**src/rtl/muldiv_sequencer.sv**
```systemverilog
// Control sequencer for the shared multi-cycle MULTU/DIVU datapath; owns HI/LO and MFHI/MFLO reads.
// Optional feature: define MULDIV_ABORT_EN to add the abort input.
module muldiv_sequencer #(
    parameter int WIDTH  = 32,
    parameter int CYCLES = 32
) (
    input  logic                 clk,
    input  logic                 reset,
    input  logic                 start,
    input  logic [5:0]           op_code,
    input  logic [2*WIDTH-1:0]   dp_data,
`ifdef MULDIV_ABORT_EN
    input  logic                 abort,
`endif
    output logic                 dp_reset,
    output logic [5:0]           dp_signal,
    output logic                 busy,
    output logic                 done,
    output logic [WIDTH-1:0]     hi_out,
    output logic [WIDTH-1:0]     lo_out,
    output logic [WIDTH-1:0]     rd_out
);

    localparam logic [5:0] OP_MULTU = 6'b011001;
    localparam logic [5:0] OP_DIVU  = 6'b011011;
    localparam logic [5:0] OP_MFHI  = 6'b010000;
    localparam logic [5:0] OP_MFLO  = 6'b010010;
    localparam logic [5:0] SIG_OUT  = 6'b111111;

    localparam int CW = $clog2(CYCLES) + 1;
    localparam logic [CW-1:0] CNT_LAST = CW'(CYCLES - 1);

    typedef enum logic [2:0] {
        S_IDLE  = 3'd0,
        S_LOAD  = 3'd1,
        S_RUN   = 3'd2,
        S_FLUSH = 3'd3,
        S_WRITE = 3'd4
    } state_t;

    state_t            r_state;
    logic [CW-1:0]     r_cnt;
    logic [5:0]        r_op_q;
    logic [WIDTH-1:0]  r_hi;
    logic [WIDTH-1:0]  r_lo;
    logic              r_dp_reset;
    logic [5:0]        r_dp_signal;
    logic              r_busy;
    logic              r_done;
    logic              w_abort;
    logic              w_start_ok;

    assign w_start_ok = start && ((op_code == OP_MULTU) || (op_code == OP_DIVU));

`ifdef MULDIV_ABORT_EN
    assign w_abort = abort && ((r_state == S_LOAD) || (r_state == S_RUN) || (r_state == S_FLUSH));
`else
    assign w_abort = 1'b0;
`endif

    // Sequencer FSM with registered datapath controls and HI/LO capture.
    always_ff @(posedge clk or posedge reset) begin
        if (reset) begin
            r_state     <= S_IDLE;
            r_cnt       <= '0;
            r_op_q      <= 6'd0;
            r_hi        <= '0;
            r_lo        <= '0;
            r_dp_reset  <= 1'b0;
            r_dp_signal <= 6'd0;
            r_busy      <= 1'b0;
            r_done      <= 1'b0;
        end else if (w_abort) begin
            // Abandon the operation; HI/LO keep their previous contents.
            r_state     <= S_IDLE;
            r_cnt       <= '0;
            r_dp_reset  <= 1'b0;
            r_dp_signal <= 6'd0;
            r_busy      <= 1'b0;
            r_done      <= 1'b0;
        end else begin
            case (r_state)
                S_IDLE: begin
                    if (w_start_ok) begin
                        r_state     <= S_LOAD;
                        r_op_q      <= op_code;
                        r_dp_reset  <= 1'b1;
                        r_dp_signal <= 6'd0;
                        r_busy      <= 1'b1;
                    end else begin
                        r_state <= S_IDLE;
                    end
                    r_done <= 1'b0;
                end
                S_LOAD: begin
                    r_state     <= S_RUN;
                    r_cnt       <= '0;
                    r_dp_reset  <= 1'b0;
                    r_dp_signal <= r_op_q;
                end
                S_RUN: begin
                    if (r_cnt == CNT_LAST) begin
                        r_state     <= S_FLUSH;
                        r_dp_signal <= SIG_OUT;
                    end else begin
                        r_state <= S_RUN;
                    end
                    r_cnt <= r_cnt + CW'(1);
                end
                S_FLUSH: begin
                    r_state     <= S_WRITE;
                    r_dp_signal <= 6'd0;
                    r_done      <= 1'b1;
                end
                S_WRITE: begin
                    r_state <= S_IDLE;
                    r_hi    <= dp_data[2*WIDTH-1:WIDTH];
                    r_lo    <= dp_data[WIDTH-1:0];
                    r_done  <= 1'b0;
                    r_busy  <= 1'b0;
                end
                default: begin
                    r_state     <= S_IDLE;
                    r_cnt       <= '0;
                    r_dp_reset  <= 1'b0;
                    r_dp_signal <= 6'd0;
                    r_busy      <= 1'b0;
                    r_done      <= 1'b0;
                end
            endcase
        end
    end

    // The abort cycle itself must already clear the datapath, so it bypasses the register.
    assign dp_reset  = r_dp_reset | w_abort;
    assign dp_signal = r_dp_signal;
    assign busy      = r_busy;
    assign done      = r_done;
    assign hi_out    = r_hi;
    assign lo_out    = r_lo;

    // Move-from-HI/LO read port.
    always_comb begin
        rd_out = '0;
        if (op_code == OP_MFHI) begin
            rd_out = r_hi;
        end else if (op_code == OP_MFLO) begin
            rd_out = r_lo;
        end else begin
            rd_out = '0;
        end
    end

endmodule

```
**config.mk**
```make
export PLATFORM = ihp-sg13g2
export DESIGN_NAME = muldiv_sequencer
export DESIGN_NICKNAME = d
export VERILOG_FILES = /design/src/rtl/muldiv_sequencer.sv
export SDC_FILE = /design/constraint.sdc
export NUM_CORES = 1
export LEC_CHECK = 0
export ABC_CLOCK_PERIOD_IN_PS = 5400
export BUFFER_PORTS_ARGS = -buffer_cell sg13g2_buf_4
export CAP_MARGIN = 25
export CORE_ASPECT_RATIO = 1.5
export CORE_UTILIZATION = 45
export CTS_CLUSTER_DIAMETER = 150
export DETAILED_ROUTE_END_ITERATION = 7
export GPL_ROUTABILITY_DRIVEN = 0
export PLACE_DENSITY = 0.85
export SLEW_MARGIN = 20
export SYNTH_ARGS = -nofsm -noshare
export SYNTH_HDL_FRONTEND = slang
export SYNTH_SLANG_ARGS = --single-unit
```
**constraint.sdc**
```tcl
create_clock -name clk -period 5.4 [get_ports clk]
set_clock_uncertainty 0.05 [all_clocks]
set_input_delay 1.08 -clock clk [delete_from_list [all_inputs] [get_ports clk]]
set_output_delay 1.08 -clock clk [all_outputs]
set_load 0.05 [all_outputs]
```
==> impl_metrics.tcl <==
set metrics [dict create \
    crit_arrival_ns 2.37 \
    ios 178 \
    post-route-period-util 0.6479 \
    violations "max-fanout violations" \
    cts_tree "built" \
    drt_iter0_markers 220 \
    post_drt_wl_per_cell_um 30.38 \
    multi_input_area_um2 2805 \
    worst-path-buf-inv 5 \
    max_freq_ghz 0.2858 \
    htree_levels 4 \
    portBuffers 177 \
    grt_overflow 0 \
    status "finished with violations" \
    slowest_delay_ns 0.38 \
    postCtsHoldBufs 0 \
    cp-end-kind "output port" \
    yosysUniqueCellTypes 28 \
    setup_viol 0 \
    layout_common_cells "buf_4, dfrbpq_1, mux2_1" \
    synthesis.nets 435 \
    grt_pass1_vias 3595 \
    start_util 0.4588 \
    clk_pin_slew_ns 0.03 \
    power_w 0.001852 \
    crit_fanout 8 \
    reg2reg_depth 4 \
    post_cts_resize_count 0 \
    crit_required_ns 4.27 \
    clock_sinks 88 \
    grt_usage 0.09096 \
    setup_slack_ns 1.901 \
    seq_area_um2 4311 \
    drc 0 \
    leakagePower_nw 445.2 \
    ys_seq_area_frac 0.5794 \
    hold_depth 1 \
    worst_pin_slew_ns 0.4386 \
    antenna_found_initial 0 \
    min_period_ns 3.499 \
    areaGrowthSynthToFinish_pct 44.92 \
    drv_fanout 1 \
    tns_ns 0 \
    clock_latency_ns 0.30 \
    wl_mm 17.59 \
    rsz0062_at_grt "no" \
    vias_per_cell 5.798 \
    cts_setup_buffers 0 \
    fp.dieH_um 192.5 \
    post-place-ws_ns 1.883 \
    slew_headroom 0.8251 \
    cp_top_family "buffers and inverters" \
    core_um2 16220 \
    crit_chain "buf_4, nor2_1, nand3_1, buf_1, buf_1, buf_1, nor2_1, buf_4" \
    grt_pass1_wl_mm 26.39 \
    syn_avg_cell_area_um2 20.55 \
    path_class "primary input to output port" \
    maxCapViolCount 0 \
    vias 3357 \
    worst_setup_path_start_kind "primary input" \
    root_buffer "buf_8" \
    dp_hpwl_mm 14.52 \
    clockBufferDepth 2 \
    worst_path_max_delay_cell "nand3_1" \
    drive_gt1_frac 0.3437 \
    final_common_cell "buf_4" \
    drv_slew 0 \
    power.density_nw_per_um2 171.7 \
    num_antenna_cells 0 \
    synth_warnings 1 \
    fill_cells 752 \
    ys_seq_elements 88 \
    worstHoldPathType "flop to flop" \
    cts_buffers 17 \
    final-hold-violation-count 0 \
    grt_start_max_net_pins 17 \
    r2r_slack_ns 3.99 \
    rows 41 \
    ant_nets 0 \
    nets 646 \
    syn_area_um2 7441 \
    design.die.area_um2 26950 \
    synth_cells 362 \
    cp.depth 8 \
    first_pass_iters 4 \
    crit_path_frequent_cell "buf_1" \
    die_w_um 140.0 \
    peakVddDrop_uv 2351 \
    tap_cells 0 \
]
-- synth_stat cells --
library cell  instances  area [um^2]
nand2_1              14        101.6
buf_4                 4        58.06
mux2_1               66         1198
and2_1                5        45.36
nand2b_1              3        27.22
a221oi_1              6        87.09
inv_1                 4        21.77
o21ai_1               9        81.65
nor2_1               41        297.6
nand3_1               3        27.22
a21o_1                1        12.70
nor4_1                1        10.89
nand2_2               2        21.77
buf_2                 1        9.072
buf_1                12        87.09
nand3b_1              1        12.70
buf_8                 6        141.5
a21oi_1              37        335.7
a22oi_1               2        21.70
nor3_1                6        54.43
inv_2                 1        7.258
and3_1                3        38.10
dfrbpq_1             88         4311
nor2b_1              38        344.7
nand4_1               3        32.66
nor2_2                1        10.89
or2_1                 3        27.22
nor3_2                1        16.33
-- logic make-up after synthesis --
logic type,Yosys count,synth area share
AOI/OAI and AO/OA,55,0.07241
buffers and inverters,28,0.04365
DFF,88,0.5794
muxes,66,0.1609
and+or+nand+nor,125,0.1436
-- per-stage QoR --
| step | cells | hold slack [ns] | instance area (um^2) | util |
|---|---|---|---|---|
| 2_1_floorplan | 362 | 0.2045 | 7441 | - |
| 3_3_place_gp | 554 | 0.2144 | 9990 | 0.6160 |
| 3_5_place_dp | 554 | 0.2164 | 9990 | 0.6160 |
| 4_1_cts | 579 | 0.2262 | 10780 | 0.6649 |
| 5_1_grt | 579 | 0.2369 | 10780 | 0.6649 |
| 6_report | 579 | 0.2230 | 10780 | 0.6649 |
-- sequential cells by signal (all words and copies together) (netlist names) --
name,count
dp_signal,6
done,1
r_state,3
r_dp_reset,1
r_cnt,6
busy,1
hi_out,32
r_op_q,6
lo_out,32
-- worst reg2reg max path: cells and delay by family, from the launching register on --
kind	cells	stage delay (ns)
flip-flops	1	0.23
AND/OR/NAND/NOR	2	0.48
AO/OA/AOI/OAI	2	0.51
-- layer usage --
layer | vias up | part of all wire | wire length (um) | GRT usage
Metal2 | 1527 | 0.57 | 10100 | 0.2482
Metal3 | 80 | 0.39 | 6802 | 0.1256
Metal5 | - | 0 | 0 | 0
Metal1 | 1750 | - | - | -
Metal4 | 0 | 0.039 | 686 | 0.006240
-- worst paths after layout --
check / to / from
max: rd_out[24] / op_code[5]
min: r_op_q[2]$_DFFE_PP0P_ / r_op_q[2]$_DFFE_PP0P_
max reg2reg: dp_signal[3]$_DFFE_PP0P_ / r_state[2]$_DFF_PP0_
min reg2reg: r_op_q[2]$_DFFE_PP0P_ / r_op_q[2]$_DFFE_PP0P_
max in group asynchronous: r_dp_reset$_DFFE_PP0P_ / reset
min in group asynchronous: lo_out[27]$_DFFE_PP0P_ / reset
-- cell type report --
type,count,area share
inverters,5,0.002692
multi-input cells,246,0.2601
clock inverters,8,0.004038
repair buffers,215,0.2638
clock buffers,17,0.06949
flip-flops and latches,88,0.3998
-- where the power goes --
| part | internal (W) | switching, W | total (W) |
|---|---|---|---|
| combinational | 0.000108 | 0.000132 | 0.000240 |
| clock | 0.000447 | 0.000199 | 0.000647 |
| sequential | 0.000933 | 0.0000314 | 0.000965 |
(Power assumes the default switching activity.)
